$ cat config.mk
export PLATFORM = ihp-sg13g2
export DESIGN_NAME = reg_wr_arbiter_flat
export DESIGN_NICKNAME = d
export VERILOG_FILES = /design/src/rtl/reg_wr_arbiter_if.sv /design/src/rtl/reg_wr_arbiter.sv /design/src/flat_wrapper.sv
export SDC_FILE = /design/constraint.sdc
export NUM_CORES = 1
export LEC_CHECK = 0
export BUFFER_PORTS_ARGS = -buffer_cell sg13g2_buf_2
export CAP_MARGIN = 0
export CELL_PAD_IN_SITES_DETAIL_PLACEMENT = 0
export CELL_PAD_IN_SITES_GLOBAL_PLACEMENT = 2
export CORE_ASPECT_RATIO = 0.9
export CORE_MARGIN = 20
export CORE_UTILIZATION = 29
export CTS_CLUSTER_DIAMETER = 30
export DETAILED_ROUTE_END_ITERATION = 12
export PLACE_DENSITY_LB_ADDON = 0.1
export SYNTH_ARGS = -nofsm -noshare
export SYNTH_HDL_FRONTEND = slang
export SYNTH_SLANG_ARGS = --single-unit
$ cat constraint.sdc
create_clock -name CK -period 1.3 [get_ports CK]
set_clock_uncertainty 0.05 [all_clocks]
set_input_delay 0.195 -clock CK [delete_from_list [all_inputs] [get_ports CK]]
set_output_delay 0.195 -clock CK [all_outputs]
set_load 0.02 [all_outputs]
$ cat src/rtl/reg_wr_arbiter_if.sv
// Requester-side bus of the shared-register write arbiter.
interface reg_wr_arbiter_if #(
  parameter int unsigned W = 8,
  parameter int unsigned N = 4
);
  localparam int unsigned IW = $clog2(N);

  logic [N-1:0]   REQ;
  logic [N*W-1:0] WDATA;
  logic [N-1:0]   GNT;
  logic [N-1:0]   ACK;
  logic [IW-1:0]  GID;
  logic           BUSY;
  logic [W-1:0]   Q;

  modport master (
    output REQ, WDATA,
    input  GNT, ACK, GID, BUSY, Q
  );

  modport slave (
    input  REQ, WDATA,
    output GNT, ACK, GID, BUSY, Q
  );
endinterface

$ cat src/rtl/reg_wr_arbiter.sv
// Round-robin write arbiter owning a shared W-bit register.
// One transaction is IDLE -> GRANT -> COMMIT; the register is written on the
// GRANT -> COMMIT edge only if the grantee still holds its request.
module reg_wr_arbiter #(
  parameter int unsigned W = 8,
  parameter int unsigned N = 4
) (
  input  logic            CK,
  input  logic            RST,
  reg_wr_arbiter_if.slave bus
);

  localparam int unsigned IW = $clog2(N);

  typedef enum logic [1:0] {
    IDLE   = 2'd0,
    GRANT  = 2'd1,
    COMMIT = 2'd2
  } state_t;

  state_t          state, state_nxt;
  logic [IW-1:0]   ptr, ptr_nxt;
  logic [IW-1:0]   gid, gid_nxt;
  logic [N-1:0]    gnt, gnt_nxt;
  logic [N-1:0]    ack, ack_nxt;
  logic [W-1:0]    q, q_nxt;
  logic            busy, busy_nxt;

  logic [IW-1:0]   win;
  logic [IW-1:0]   idx;
  logic            win_vld;
  logic [W-1:0]    slice [N];

  // Split the flat data bus into per-requester slices.
  for (genvar gi = 0; gi < N; gi++) begin : g_slice
    assign slice[gi] = bus.WDATA[gi*W +: W];
  end

  // Round-robin scan starting at the priority pointer; first active request wins.
  always_comb begin
    win     = '0;
    win_vld = 1'b0;
    idx     = '0;
    for (int unsigned i = 0; i < N; i++) begin
      idx = IW'((32'(ptr) + i) % N);
      if (!win_vld && bus.REQ[idx]) begin
        win     = idx;
        win_vld = 1'b1;
      end
    end
  end

  // Next-state and next-output logic.
  always_comb begin
    state_nxt = state;
    ptr_nxt   = ptr;
    gid_nxt   = gid;
    gnt_nxt   = gnt;
    ack_nxt   = '0;
    q_nxt     = q;
    case (state)
      IDLE: begin
        if (win_vld) begin
          gnt_nxt   = N'(1) << win;
          gid_nxt   = win;
          state_nxt = GRANT;
        end
      end
      GRANT: begin
        gnt_nxt = '0;
        if (bus.REQ[gid]) begin
          q_nxt     = slice[gid];
          ack_nxt   = N'(1) << gid;
          state_nxt = COMMIT;
        end else begin
          // Grantee withdrew: drop the grant without writing or advancing priority.
          state_nxt = IDLE;
        end
      end
      COMMIT: begin
        ptr_nxt   = (gid == IW'(N - 1)) ? '0 : gid + IW'(1);
        state_nxt = IDLE;
      end
      default: begin
        gnt_nxt   = '0;
        state_nxt = IDLE;
      end
    endcase
    busy_nxt = (state_nxt != IDLE);
  end

  // State and registered outputs, synchronous reset.
  always_ff @(posedge CK) begin
    if (RST) begin
      state <= IDLE;
      ptr   <= '0;
      gid   <= '0;
      gnt   <= '0;
      ack   <= '0;
      q     <= '0;
      busy  <= 1'b0;
    end else begin
      state <= state_nxt;
      ptr   <= ptr_nxt;
      gid   <= gid_nxt;
      gnt   <= gnt_nxt;
      ack   <= ack_nxt;
      q     <= q_nxt;
      busy  <= busy_nxt;
    end
  end

  assign bus.GNT  = gnt;
  assign bus.ACK  = ack;
  assign bus.GID  = gid;
  assign bus.BUSY = busy;
  assign bus.Q    = q;

endmodule
$ cat src/flat_wrapper.sv
// flat-port wrapper written by rule: the top's interface ports become plain ports
module reg_wr_arbiter_flat 
#(
  parameter int unsigned W = 8,
  parameter int unsigned N = 4
)
  (CK, RST, bus_REQ, bus_WDATA, bus_GNT, bus_ACK, bus_GID, bus_BUSY, bus_Q);
  reg_wr_arbiter_if #(.W(W), .N(N)) bus_i ();
  input  logic CK;
  input  logic RST;
  input wire logic [$bits(bus_i.REQ)-1:0] bus_REQ;
  input wire logic [$bits(bus_i.WDATA)-1:0] bus_WDATA;
  output wire logic [$bits(bus_i.GNT)-1:0] bus_GNT;
  output wire logic [$bits(bus_i.ACK)-1:0] bus_ACK;
  output wire logic [$bits(bus_i.GID)-1:0] bus_GID;
  output wire logic [$bits(bus_i.BUSY)-1:0] bus_BUSY;
  output wire logic [$bits(bus_i.Q)-1:0] bus_Q;
  assign bus_i.REQ = bus_REQ;
  assign bus_i.WDATA = bus_WDATA;
  assign bus_GNT = bus_i.GNT;
  assign bus_ACK = bus_i.ACK;
  assign bus_GID = bus_i.GID;
  assign bus_BUSY = bus_i.BUSY;
  assign bus_Q = bus_i.Q;
  reg_wr_arbiter #(.W(W), .N(N)) u_core (.CK(CK), .RST(RST), .bus(bus_i));
endmodule
$ cat ihp-sg13g2_excerpts/config.mk
# From ihp-sg13g2/config.mk (excerpt)
# A value set with ?= is a default, which the design's own settings replace.
export DONT_USE_CELLS += \
sg13g2_lgcp_1 \
sg13g2_sighold \
sg13g2_slgcp_1 \
sg13g2_dfrbp_2
export CORE_MARGIN ?= 17.5
export PLACE_DENSITY ?= 0.65
export MIN_ROUTING_LAYER    ?= Metal2
export MAX_ROUTING_LAYER    ?= Metal5
$ cat ihp-sg13g2_excerpts/tech.lef
# From ihp-sg13g2/lef/sg13g2_tech.lef (excerpt)
LAYER Metal2
  TYPE ROUTING ;
  DIRECTION VERTICAL ;
  PITCH 0.48 ;
  WIDTH 0.20 ;
END Metal2
LAYER Metal3
  TYPE ROUTING ;
  DIRECTION HORIZONTAL ;
  PITCH 0.42 ;
  WIDTH 0.20 ;
END Metal3
LAYER Metal4
  TYPE ROUTING ;
  DIRECTION VERTICAL ;
  PITCH 0.48 ;
  WIDTH 0.20 ;
END Metal4
LAYER Metal5
  TYPE ROUTING ;
  DIRECTION HORIZONTAL ;
  PITCH 0.42 ;
  WIDTH 0.20 ;
END Metal5
# From ihp-sg13g2/lef/sg13g2_stdcell.lef (excerpt)
SITE CoreSite
  CLASS CORE ;
  SIZE 0.48 BY 3.78 ;
END CoreSite
$ cat ihp-sg13g2_excerpts/setRC.tcl
# From ihp-sg13g2/setRC.tcl (excerpt)
# kohm/um and pF/um, for estimates until the routed wires are extracted.
set_layer_rc -layer Metal2 -resistance 2.53519E-03 -capacitance 1.69121E-04
set_layer_rc -layer Metal3 -resistance 1.54329E-03 -capacitance 1.82832E-04
set_layer_rc -layer Metal4 -resistance 6.31424E-04 -capacitance 1.66454E-04
set_layer_rc -layer Metal5 -resistance 6.84051E-04 -capacitance 8.57431E-05
set_wire_rc -signal -resistance 2.07259E-03 -capacitance 1.73072E-04
set_wire_rc -clock -resistance 2.48603E-03 -capacitance 1.44812E-04
$ cat ihp-sg13g2_excerpts/cells.lib
/* Excerpt of the cell library that the flow read, with its values unchanged. It holds, for a
   selection of cell families, the type with the most instances after synthesis of the first run. It
   also covers part of the worst setup path after synthesis of the first run. Delay tables are given
   for some arcs of that path. Of an arc's conditions, only those that set its delay on the path are
   kept. Other cells, attributes and tables are omitted. */
/* ihp-sg13g2/lib/sg13g2_stdcell_typ_1p20V_25C.lib */
library (sg13g2_stdcell_typ_1p20V_25C) {
  delay_model : table_lookup;
  capacitive_load_unit (1,pf);
  leakage_power_unit : "1pW";
  time_unit : "1ns";
  voltage_unit : "1V";
  input_threshold_pct_fall : 50;
  input_threshold_pct_rise : 50;
  nom_temperature : 25;
  nom_voltage : 1.2;
  output_threshold_pct_fall : 50;
  output_threshold_pct_rise : 50;
  slew_lower_threshold_pct_fall : 20;
  slew_lower_threshold_pct_rise : 20;
  slew_upper_threshold_pct_fall : 80;
  slew_upper_threshold_pct_rise : 80;
  operating_conditions (sg13g2_stdcell_typ_1p20V_25C) {
    process : 1;
    temperature : 25;
    voltage : 1.2;
  }
  lu_table_template (TIMING_DELAY_7x7ds1) {
    variable_1 : input_net_transition;
    variable_2 : total_output_net_capacitance;
  }
  cell (sg13g2_a21oi_1) {
    area : 9.072;
    pin (Y) {
      direction : "output";
      function : "!((A1*A2)+B1)";
      max_capacitance : 0.3;
      timing () {
        related_pin : "A2";
        timing_sense : negative_unate;
        timing_type : combinational;
        cell_rise (TIMING_DELAY_7x7ds1) {
          index_1 ("0.0186, 0.0966, 0.174, 0.3294, 0.6408, 1.263, 2.5074");
          index_2 ("0.001, 0.0234, 0.039, 0.0648, 0.108, 0.18, 0.3");
          values ( \
            "0.0549455, 0.186451, 0.276798, 0.42621, 0.675843, 1.09195, 1.7847", \
            "0.0831245, 0.219637, 0.310125, 0.459486, 0.709508, 1.12567, 1.81979", \
            "0.100136, 0.247476, 0.338835, 0.488364, 0.738427, 1.15533, 1.84734", \
            "0.12236, 0.296557, 0.393826, 0.546295, 0.796906, 1.21322, 1.90683", \
            "0.149599, 0.375366, 0.487611, 0.654506, 0.914106, 1.33362, 2.02739", \
            "0.180584, 0.486707, 0.627909, 0.826543, 1.11728, 1.56075, 2.26428", \
            "0.221985, 0.635455, 0.826465, 1.08257, 1.43728, 1.94731, 2.70578" \
          );
        }
      }
    }
    pin (A1) {
      direction : "input";
      capacitance : 0.00301392;
    }
    pin (A2) {
      direction : "input";
      capacitance : 0.00304949;
    }
    pin (B1) {
      direction : "input";
      capacitance : 0.00287829;
    }
  }
  cell (sg13g2_dfrbpq_1) {
    area : 48.9888;
    cell_leakage_power : 510.516;
    pin (Q) {
      direction : "output";
      function : "IQ";
      max_capacitance : 0.3;
    }
    pin (CLK) {
      direction : "input";
      capacitance : 0.00276968;
    }
    pin (D) {
      direction : "input";
      capacitance : 0.00141962;
    }
    pin (RESET_B) {
      direction : "input";
      capacitance : 0.00508666;
    }
    ff (IQ,IQN) {
      clear : "RESET_B'";
      clocked_on : "CLK";
      next_state : "D";
    }
  }
  cell (sg13g2_mux2_1) {
    area : 18.144;
    pin (X) {
      direction : "output";
      function : "(!S*A0)+(S*A1)";
      max_capacitance : 0.3;
      timing () {
        related_pin : "S";
        timing_sense : negative_unate;
        timing_type : combinational;
        when : "(A0 * !A1)";
        cell_fall (TIMING_DELAY_7x7ds1) {
          index_1 ("0.0186, 0.0966, 0.174, 0.3294, 0.6408, 1.263, 2.5074");
          index_2 ("0.001, 0.0234, 0.039, 0.0648, 0.108, 0.18, 0.3");
          values ( \
            "0.138607, 0.204684, 0.240811, 0.299048, 0.395457, 0.555442, 0.821987", \
            "0.171992, 0.237997, 0.274246, 0.332492, 0.428918, 0.58914, 0.855724", \
            "0.193266, 0.259153, 0.295551, 0.353757, 0.450214, 0.610351, 0.876965", \
            "0.223782, 0.289763, 0.326061, 0.384371, 0.480781, 0.640974, 0.90745", \
            "0.268417, 0.334422, 0.370815, 0.429111, 0.525507, 0.685743, 0.952196", \
            "0.330238, 0.396961, 0.433315, 0.491585, 0.588106, 0.748273, 1.01484", \
            "0.412935, 0.481315, 0.517845, 0.576458, 0.672935, 0.833431, 1.0999" \
          );
        }
      }
    }
    pin (A0) {
      direction : "input";
      capacitance : 0.00278055;
    }
    pin (A1) {
      direction : "input";
      capacitance : 0.00288461;
    }
    pin (S) {
      direction : "input";
      capacitance : 0.00505031;
    }
  }
  cell (sg13g2_nand2_1) {
    area : 7.2576;
    cell_leakage_power : 81.2456;
    pin (Y) {
      direction : "output";
      function : "!(A*B)";
      max_capacitance : 0.3;
    }
    pin (A) {
      direction : "input";
      capacitance : 0.00288593;
    }
    pin (B) {
      direction : "input";
      capacitance : 0.00297812;
    }
  }
  cell (sg13g2_nor2_1) {
    area : 7.2576;
    cell_leakage_power : 82.9235;
    pin (Y) {
      direction : "output";
      function : "!(A+B)";
      max_capacitance : 0.3;
    }
    pin (A) {
      direction : "input";
      capacitance : 0.00304068;
    }
    pin (B) {
      direction : "input";
      capacitance : 0.00291906;
    }
  }
  cell (sg13g2_o21ai_1) {
    area : 9.072;
    pin (Y) {
      direction : "output";
      function : "!((A1+A2)*B1)";
      max_capacitance : 0.3;
      timing () {
        related_pin : "A2";
        timing_sense : negative_unate;
        timing_type : combinational;
        cell_rise (TIMING_DELAY_7x7ds1) {
          index_1 ("0.0186, 0.0966, 0.174, 0.3294, 0.6408, 1.263, 2.5074");
          index_2 ("0.001, 0.0234, 0.039, 0.0648, 0.108, 0.18, 0.3");
          values ( \
            "0.0584838, 0.216364, 0.323736, 0.501108, 0.797254, 1.29094, 2.11355", \
            "0.0878974, 0.251992, 0.359716, 0.537206, 0.834034, 1.32767, 2.1505", \
            "0.108542, 0.286795, 0.394957, 0.572486, 0.869307, 1.3633, 2.186", \
            "0.138326, 0.351492, 0.466028, 0.646014, 0.942668, 1.43697, 2.25916", \
            "0.182284, 0.454787, 0.590403, 0.787454, 1.09313, 1.58775, 2.4096", \
            "0.246029, 0.602823, 0.773941, 1.01491, 1.36082, 1.8818, 2.7062", \
            "0.341258, 0.812032, 1.03885, 1.34698, 1.78162, 2.39048, 3.28783" \
          );
        }
      }
    }
    pin (A1) {
      direction : "input";
      capacitance : 0.00337155;
    }
    pin (A2) {
      direction : "input";
      capacitance : 0.0033406;
    }
    pin (B1) {
      direction : "input";
      capacitance : 0.00320963;
    }
  }
}
== Use of the excerpt's cells after synthesis of the first run ==
{| class="wikitable"
|+ Cells by type
! cell type !! number !! total area (um^2)
|-
| dfrbpq_1 || 23 || 1,126.7
|-
| nand2_1 || 20 || 145.2
|-
| nor2_1 || 18 || 130.6
|-
| a21oi_1 || 16 || 145.2
|-
| o21ai_1 || 2 || 18.1
|-
| mux2_1 || 1 || 18.1
|-
| types not in the excerpt (19) || 46 || 702.1
|-
| all cells || 126 || 2,286.0
|}

== Cell delays on the worst setup path before layout of the first run ==
OpenSTA, ideal clock, no wires.

* Path kind: reg2reg
* Launch clock arrival: 0.0000 ns

{| class="wikitable"
|+ Arc by arc
! cell type !! arc !! edges !! slew at the input (ns) !! load capacitance (pF) !! cell delay (ns) !! output arrival (ns)
|-
| dfrbpq_1 || CLK to Q || rise to rise || 0.0000 || 0.0287 || 0.2272 || 0.2272
|-
| buf_8 || A to X || rise to rise || 0.1244 || 0.0228 || 0.1112 || 0.3384
|-
| mux2_1 || S to X || rise to fall || 0.0298 || 0.0032 || 0.1497 || 0.4882
|-
| o21ai_1 || A2 to Y || fall to rise || 0.0352 || 0.0077 || 0.1123 || 0.6005
|-
| or2_1 || B to X || rise to rise || 0.1132 || 0.0087 || 0.1138 || 0.7143
|-
| buf_8 || A to X || rise to rise || 0.0480 || 0.0279 || 0.0807 || 0.7950
|-
| nand2_1 || B to Y || rise to fall || 0.0286 || 0.0030 || 0.0467 || 0.8417
|-
| a21oi_1 || A2 to Y || fall to rise || 0.0452 || 0.0014 || 0.0670 || 0.9087
|}

* Arrival time: 0.9087 ns
* Required time: 1.1235 ns
* Setup slack: 0.2148 ns

==> results.yml, run 1 <==
placement:
  gp_congestion: 0.556
  dp_hpwl_um: 4300
  place_area_sq_mm: 0.00292
  numPortBuffers: 56
synthesis:
  synth_warnings: 1
  yosysUniqueCellTypes: 25
  avgSynthCellArea_sq_um: 18.1
  yosysSeqAreaShare: 0.493
  syn-cell-area_sq_mm: 0.00229
  synth_cells: 126
  yosys_most_used_dff: "dfrbpq_1"
  ys_ff_latch: 23
clock_network:
  cts_setup_buffers: 0
  root_buffer: "buf_4"
  h-tree-depth: 2
  numCtsBuffers: 5
  cts_resized: 0
  clockBufferDepth: 2
  ctsHoldBuffers: 0
  insertion_delay_ps: 190
  cts_tree: "built"
  cts.clk_slew.worst_paths_ps: 40
  clock-sinks: 23
setup_path:
  reg2reg_slack_ps: 200
  cp_common_cell: "buf_2"
  critPathTopFamily: "buffers and inverters"
  slowest_stage: "dfrbpq_1"
  critPathKind: "reg2out"
  crit_required_ps: 1050
  path_max_fanout: 8
  reg2reg_depth: 6
  critPathMaxStageDelay_ps: 210
  cp-end-kind: "output port"
  crit_buf_inv: 3
  crit_chain: "buf_1 > buf_2 > buf_2"
  cp_num_cells: 3
  crit_path_start_kind: "flop"
  worstPathArrival_ps: 900
detailed_routing:
  wire_per_inst_um: 24.2
  finalWirelength_um: 5100
  ant_nets: 0
  drt_iter0_drc: 29
  viasPerCell: 5.09
  firstDrtPassIters: 4
  vias: 1075
  drc: 0
timing:
  setup_viol: 0
  hold_violations: 0
  period_share: 0.883
  fmax_mhz: 871
  min_period_ps: 1150
  worst_slew_pin_slew_ps: 253
  fin_tns_setup_ps: 0
  drv_slew: 0
  holdWs_ps: 135
  maxSlewHeadroom: 0.899
  drv_fanout: 0
  grt_setup_unrepaired: "no"
cells_and_area:
  fin_area_sq_mm: 0.00300
  final_common_cell: "buf_2"
  fillers: 489
  num_antenna_cells: 0
  nets: 250
  final_cell_mix: "buf_2, dfrbpq_1, tiehi"
  syn_to_final_growth_pct: 31.3
  post_route_cells_drive_above_1_share: 0.308
grt:
  grt_max_degree: 9
  grt_pass1_wl_um: 7910
  globalRouteTotalUtil: 0.0443
  grt_pass1_vias: 1197
  antenna_found_initial: 0
  grt_overflow: 0
hold_path:
  min_path_type: "in2reg"
  hold-path-cell-count: 2
floorplanning:
  design.die.area_sq_mm: 0.0166
  initial_core_util: 0.309
  die_x_um: 134
  chipHeight_um: 124
  io_pins: 57
  core_area_sq_mm: 0.00739
  tap-cell-count: 0
  num_rows: 21
power:
  p_per_area_mw_per_mm2: 518
  ir_drop_mv: 5.71
  power_leakage_nw: 283
job:
  cap_violations: 0
outcome:
  status: "completed"
## path summary, 6_finish.rpt
kind | from | endpoint
max | u_core.bus.GID[1]$_SDFFE_PP0P_ | bus_GID[1]
min | RST | u_core.bus.GID[0]$_SDFFE_PP0P_
max reg2reg | u_core.bus.GID[1]$_SDFFE_PP0P_ | u_core.bus.Q[3]$_SDFFE_PP0P_
min reg2reg | u_core.bus.Q[6]$_SDFFE_PP0P_ | u_core.bus.Q[6]$_SDFFE_PP0P_
## per-layer routing
| metal | global-route usage | wire (um) | vias to the layer above |
|---|---|---|---|
| Metal5 | 0 | 0 | - |
| Metal4 | 0 | 61 | 0 |
| Metal3 | 0.0762 | 2300 | 8 |
| Metal2 | 0.104 | 2740 | 459 |
| Metal1 | - | - | 608 |
## worst reg2reg max path, delay by kind of cell, from the launching register on
kind | cells | stage delay [ps]
DFF | 1 | 210
AOI/OAI and AO/OA | 2 | 210
muxes | 1 | 180
buffers and inverters | 1 | 140
and+or+nand+nor | 2 | 190
## report_power, final
part | total (mW) | internal, mW | switching (mW)
combinational | 0.242 | 0.123 | 0.119
clock | 0.295 | 0.144 | 0.151
sequential | 1.02 | 1.01 | 0.0144
total | 1.56 | 1.27 | 0.284
## cell families (layout without fill, tap and decap cells)
| kind of cell | Yosys count | in the layout | synth area share |
|---|---|---|---|
| AND/OR/NAND/NOR | 59 | 59 | 0.211 |
| AO/OA/AOI/OAI | 23 | 23 | 0.0976 |
| flip-flops | 23 | 23 | 0.493 |
| buffers and inverters | 10 | 73 | 0.0476 |
| multiplexers | 9 | 9 | 0.141 |
| other | 1 | 23 | 0.00317 |
| XOR/XNOR | 1 | 1 | 0.00635 |
## sequential cells by signal, indices dropped and copies added (netlist names)
register	flops
u_core.ptr	2
u_core.bus.BUSY	1
u_core.bus.GID	2
u_core.state	2
u_core.bus.Q	8
u_core.bus.GNT	4
u_core.bus.ACK	4
## cell usage after synthesis, drive strengths merged (3+ instances only)
cell,count,share of area
a21oi,16,0.063
nor2b,3,0.012
buf,7,0.040
nand2,20,0.063
a22oi,3,0.014
nor3,4,0.016
or2,3,0.012
dfrbpq,23,0.49
mux4,8,0.13
nor2,18,0.057
inv,3,0.0071
nand2b,6,0.024
## layout make-up
type / count / area, sq um / share of cell area
clock inverter: 1 / 5.44 / 0.00181
tie: 23 / 167 / 0.0556
clock buffer: 5 / 72.6 / 0.0242
sequential: 23 / 1130 / 0.375
multi-input combinational: 92 / 1040 / 0.347
timing repair buffer: 64 / 572 / 0.190
inverter: 3 / 16.3 / 0.00544
## metrics by stage
step | cells | worst slack [ps] | util | power, mW
after floorplan | 148 | 215 | - | 1.19
after global placement | 205 | 168 | 0.395 | 1.28
after detailed placement | 205 | 169 | 0.395 | 1.28
after CTS | 211 | 17.5 | 0.406 | 1.58
after global routing | 211 | 54.1 | 0.406 | 1.63
final | 211 | 152 | 0.406 | 1.56
(Power assumes the default switching activity.)
==> run 2: changes to the inputs <==
--- a/config.mk
+++ b/config.mk
@@ -14,7 +14,7 @@
 export CORE_UTILIZATION = 29
 export CTS_CLUSTER_DIAMETER = 30
 export DETAILED_ROUTE_END_ITERATION = 12
-export PLACE_DENSITY_LB_ADDON = 0.1
+export PLACE_DENSITY_LB_ADDON = 0.25
 export SYNTH_ARGS = -nofsm -noshare
 export SYNTH_HDL_FRONTEND = slang
 export SYNTH_SLANG_ARGS = --single-unit
==> run 2 against run 1 <==
  * Fmax is 0.12% higher
  * Setup slack improved by 1.3 ps
  * Power barely moved
  * Worst hold slack worse by 1.6 ps
  * Sequential share of layout area barely moved
  * Final cell count did not move
  * Final area barely moved
  * Via count decreased by 0.37%
  * Combinational power hardly changed
  * Largest power group unchanged
==> results.yml, run 2 (synthesis gave the netlist of run 1 again) <==
timing:
  fin_tns_setup_ps: 0
  worst_slew_pin_slew_ps: 264
  holdWs_ps: 134
  hold_violations: 0
  setup_viol: 0
  grt_setup_unrepaired: "no"
  fmax_mhz: 872
  min_period_ps: 1150
  maxSlewHeadroom: 0.895
  drv_fanout: 0
  period_share: 0.882
  drv_slew: 0
clock_network:
  clock-sinks: 23
  cts_tree: "built"
  numCtsBuffers: 5
  clockBufferDepth: 2
  cts.clk_slew.worst_paths_ps: 40
  root_buffer: "buf_4"
  cts_setup_buffers: 0
  insertion_delay_ps: 190
  h-tree-depth: 2
grt:
  grt_max_degree: 9
  grt_pass1_wl_um: 8150
  globalRouteTotalUtil: 0.0453
  grt_overflow: 0
  grt_pass1_vias: 1252
  antenna_found_initial: 0
cells_and_area:
  fillers: 489
  largest_reg_flops: 8
  final_cell_mix: "buf_2, dfrbpq_1, tiehi"
  seq_area_sq_mm: 0.00113
  final_common_cell: "buf_2"
  multi_input_area_sq_mm: 0.00104
  nets: 250
  post_route_cells_drive_above_1_share: 0.313
  num_antenna_cells: 0
  fin_util: 0.406
  syn_to_final_growth_pct: 31.4
detailed_routing:
  viasPerCell: 5.08
  drc: 0
  firstDrtPassIters: 4
  ant_nets: 0
  vias: 1071
  drt_iter0_drc: 35
  finalWirelength_um: 5230
  wire_per_inst_um: 24.8
floorplanning:
  core_area_sq_mm: 0.00739
  design.die.area_sq_mm: 0.0166
  num_rows: 21
  die_x_um: 134
  initial_core_util: 0.309
  chipHeight_um: 124
  tap-cell-count: 0
  io_pins: 57
setup_path:
  path_max_fanout: 8
  cp_common_cell: "buf_2"
  cp-end-kind: "output port"
  worstPathArrival_ps: 900
  crit_required_ps: 1050
  crit_buf_inv: 3
  critPathMaxStageDelay_ps: 220
  crit_path_start_kind: "flop"
  critPathTopFamily: "buffers and inverters"
  slowest_stage: "dfrbpq_1"
  critPathKind: "reg2out"
  crit_chain: "buf_1 > buf_2 > buf_2"
placement:
  dp_hpwl_um: 4500
  gp_congestion: 0.538
  numPortBuffers: 56
power:
  power_leakage_nw: 282
  p_per_area_mw_per_mm2: 518
  ir_drop_mv: 3.17
outcome:
  status: "completed"
hold_path:
  min_path_type: "in2reg"
job:
  cap_violations: 0
-- run 2: changes by cell type in the layout (fill, tap and decap cells not counted) --
cell   change
buf_1      -1
buf_2      +1
-- run 2: worst paths after layout --
check	cells past startpoint	slack (ps)	start	endpoint
max	3	150	u_core.bus.GID[1]$_SDFFE_PP0P_	bus_GID[1]
min	2	130	RST	u_core.ptr[1]$_SDFFE_PP0P_
max reg2reg	5	160	u_core.ptr[1]$_SDFFE_PP0P_	u_core.bus.GNT[0]$_SDFFE_PP0P_
min reg2reg	2	250	u_core.bus.Q[3]$_SDFFE_PP0P_	u_core.bus.Q[3]$_SDFFE_PP0P_
-- run 2: power by group --
| part | switching, mW | total (mW) | internal (mW) |
|---|---|---|---|
| Sequential | 0.0142 | 1.02 | 1.01 |
| Combinational | 0.120 | 0.243 | 0.123 |
| Clock | 0.150 | 0.294 | 0.144 |
-- run 2: layout make-up --
cell class | instances | share of cell area
flip-flops and latches | 23 | 0.375
multi-input cells | 92 | 0.347
repair buffers | 64 | 0.191
tie cells | 23 | 0.0556
clock buffers | 5 | 0.0242
inverters | 3 | 0.00543
clock inverters | 1 | 0.00181
-- run 2: metal layers --
metal	track usage	routed length, um
Metal5	0	0
Metal4	0.000845	46
Metal3	0.0741	2230
Metal2	0.110	2960
-- run 2: what timing repair did --
item / 4_1_cts / 5_1_grt
endpoints found under the setup margin: 0 / 1
hold buffers: 0 / 0
gates resized for setup: 0 / 1
-- run 2: through the flow --
stage	power (mW)	area, sq um	setup slack [ps]	cells
after floorplan	1.19	2450	215	148
after global placement	1.28	2920	167	205
after detailed placement	1.28	2920	163	205
after CTS	1.57	3000	32.4	211
after global routing	1.62	3000	44.7	211
final	1.56	3000	153	211
-- run 2: worst reg2reg max path, stage by stage, from the launching register on --
cell      delay (ps)
dfrbpq_1         240
nand2_1          120
a221oi_1         270
or2_1            160
nand3b_1          90
a21oi_1           90
==> run 3: changes to the inputs <==
--- a/config.mk
+++ b/config.mk
@@ -5,7 +5,6 @@
 export SDC_FILE = /design/constraint.sdc
 export NUM_CORES = 1
 export LEC_CHECK = 0
-export BUFFER_PORTS_ARGS = -buffer_cell sg13g2_buf_2
 export CAP_MARGIN = 0
 export CELL_PAD_IN_SITES_DETAIL_PLACEMENT = 0
 export CELL_PAD_IN_SITES_GLOBAL_PLACEMENT = 2
@@ -14,6 +13,7 @@
 export CORE_UTILIZATION = 29
 export CTS_CLUSTER_DIAMETER = 30
 export DETAILED_ROUTE_END_ITERATION = 12
+export DONT_BUFFER_PORTS = 1
 export PLACE_DENSITY_LB_ADDON = 0.25
 export SYNTH_ARGS = -nofsm -noshare
 export SYNTH_HDL_FRONTEND = slang
==> run 3 against run 2 <==
  * Sequential share of layout area increased by 7.6 points
  * Final cell count decreased by 27%
  * Highest routed layer unchanged
  * Power decreased by 4.4%
  * Critical path depth increased by 2
  * Largest cell class unchanged
  * Clock-buffer cell count unchanged
  * Setup slack got worse by 0.62 ps
  * Clock power decreased by 2%
  * Combinational power decreased by 36%
  * Fmax about the same
  * Routed wire length decreased by 7.4%
  * Die area unchanged
==> results.yml, run 3 (synthesis gave the netlist of run 1 again) <==
setup_path:
  critPathMaxStageDelay_ps: 260
  slowest_stage: "buf_1"
  reg2reg_slack_ps: 150
  critPathTopFamily: "buffers and inverters"
  crit_path_start_kind: "flop"
  worstPathArrival_ps: 1160
  crit_chain: "buf_1 > buf_1 > mux4_1 > nand2_1 > a21oi_1"
  cp-end-kind: "flop"
  crit_required_ps: 1320
  crit_buf_inv: 2
  cp_common_cell: "buf_1"
  critPathKind: "reg2reg"
  path_max_fanout: 7
clock_network:
  cts.clk_slew.worst_paths_ps: 40
  insertion_delay_ps: 190
  clockBufferDepth: 2
  numCtsBuffers: 5
  clock-sinks: 23
  root_buffer: "buf_4"
  cts_tree: "built"
  cts_setup_buffers: 0
  h-tree-depth: 2
cells_and_area:
  num_antenna_cells: 0
  finalNonFillerCells: 154
  largest_reg_flops: 8
  fin_area_sq_mm: 0.00250
  syn_to_final_growth_pct: 9.36
  final_cell_mix: "dfrbpq_1, tiehi, nand2_1"
  fin_util: 0.338
  post_route_cells_drive_above_1_share: 0.0519
  nets: 193
hold_path:
  min_path_type: "in2reg"
floorplanning:
  design.die.area_sq_mm: 0.0166
  chipHeight_um: 124
  die_x_um: 134
  core_area_sq_mm: 0.00739
  tap-cell-count: 0
  num_rows: 21
  initial_core_util: 0.309
  io_pins: 57
grt:
  grt_pass1_vias: 957
  grt_max_degree: 21
  grt_pass1_wl_um: 6950
  grt_overflow: 0
  antenna_found_initial: 0
  globalRouteTotalUtil: 0.0402
placement:
  gp_congestion: 0.527
  dp_cells: 147
  numPortBuffers: 0
  place_area_sq_mm: 0.00241
  dp_hpwl_um: 4020
detailed_routing:
  wire_per_inst_um: 31.4
  ant_nets: 0
  drt_iter0_drc: 62
  drc: 0
  viasPerCell: 5.64
  firstDrtPassIters: 4
  vias: 869
  finalWirelength_um: 4840
job:
  cap_violations: 0
power:
  p_per_area_mw_per_mm2: 595
  ir_drop_mv: 2.57
  power_leakage_nw: 311
outcome:
  status: "completed"
timing:
  drv_slew: 0
  maxSlewHeadroom: 0.874
  fmax_mhz: 871
  drv_fanout: 0
  min_period_ps: 1150
  fin_tns_setup_ps: 0
  grt_setup_unrepaired: "no"
  period_share: 0.883
  worst_slew_pin_slew_ps: 315
  hold_violations: 0
  setup_viol: 0
## run 3: repair_timing
action	in CTS	in global routing
endpoints found under the hold margin	0	2
hold buffers	0	1
gates resized for setup	0	0
## run 3: layer usage
layer | GRT usage | wire [um] | up-vias | part of all wire
Metal5 | 0 | 0 | - | 0
Metal4 | 0 | 21 | 0 | 0.0043
Metal3 | 0.0674 | 2210 | 12 | 0.46
Metal2 | 0.0966 | 2610 | 360 | 0.54
Metal1 | - | - | 497 | -
## run 3: worst reg2reg max path: cells and delay by family (launching register included)
family          cells  stage delay, ps
mux                 1             150
flops               1             230
simple gates        1              50
buf+inv             2             450
compound gates      1              90
## run 3: layout make-up
type | instances | area, sq um
Fill cell | 493 | 4890
Sequential cell | 23 | 1130
Multi-Input combinational cell | 92 | 1040
Tie cell | 23 | 167
Clock buffer | 5 | 72.6
Timing Repair Buffer | 7 | 68.9
Inverter | 3 | 16.3
Clock inverter | 1 | 5.44
## run 3: final timing paths
kind,startpoint,cells past startpoint,to
worst min register to register,u_core.ptr[0]$_SDFFE_PP0P_,2,u_core.ptr[0]$_SDFFE_PP0P_
worst max-delay path,u_core.bus.GID[1]$_SDFFE_PP0P_,5,u_core.bus.Q[3]$_SDFFE_PP0P_
worst max register to register,u_core.bus.GID[1]$_SDFFE_PP0P_,5,u_core.bus.Q[3]$_SDFFE_PP0P_
worst min-delay path,RST,1,u_core.bus.Q[7]$_SDFFE_PP0P_
## run 3: per-stage QoR
stage          power [mW]  hold WS [ps]  worst slack, ps
6_report             1.49          5.99              152
4_1_cts              1.50         0.845              128
2_1_floorplan        1.19           246              215
3_5_place_dp         1.21           209              142
3_3_place_gp         1.21           214              189
5_1_grt              1.54         0.261             62.9
## run 3: where the power goes
group          internal, mW  switching, mW
Combinational        0.0809         0.0755
Sequential             1.01         0.0356
Clock                 0.144          0.145
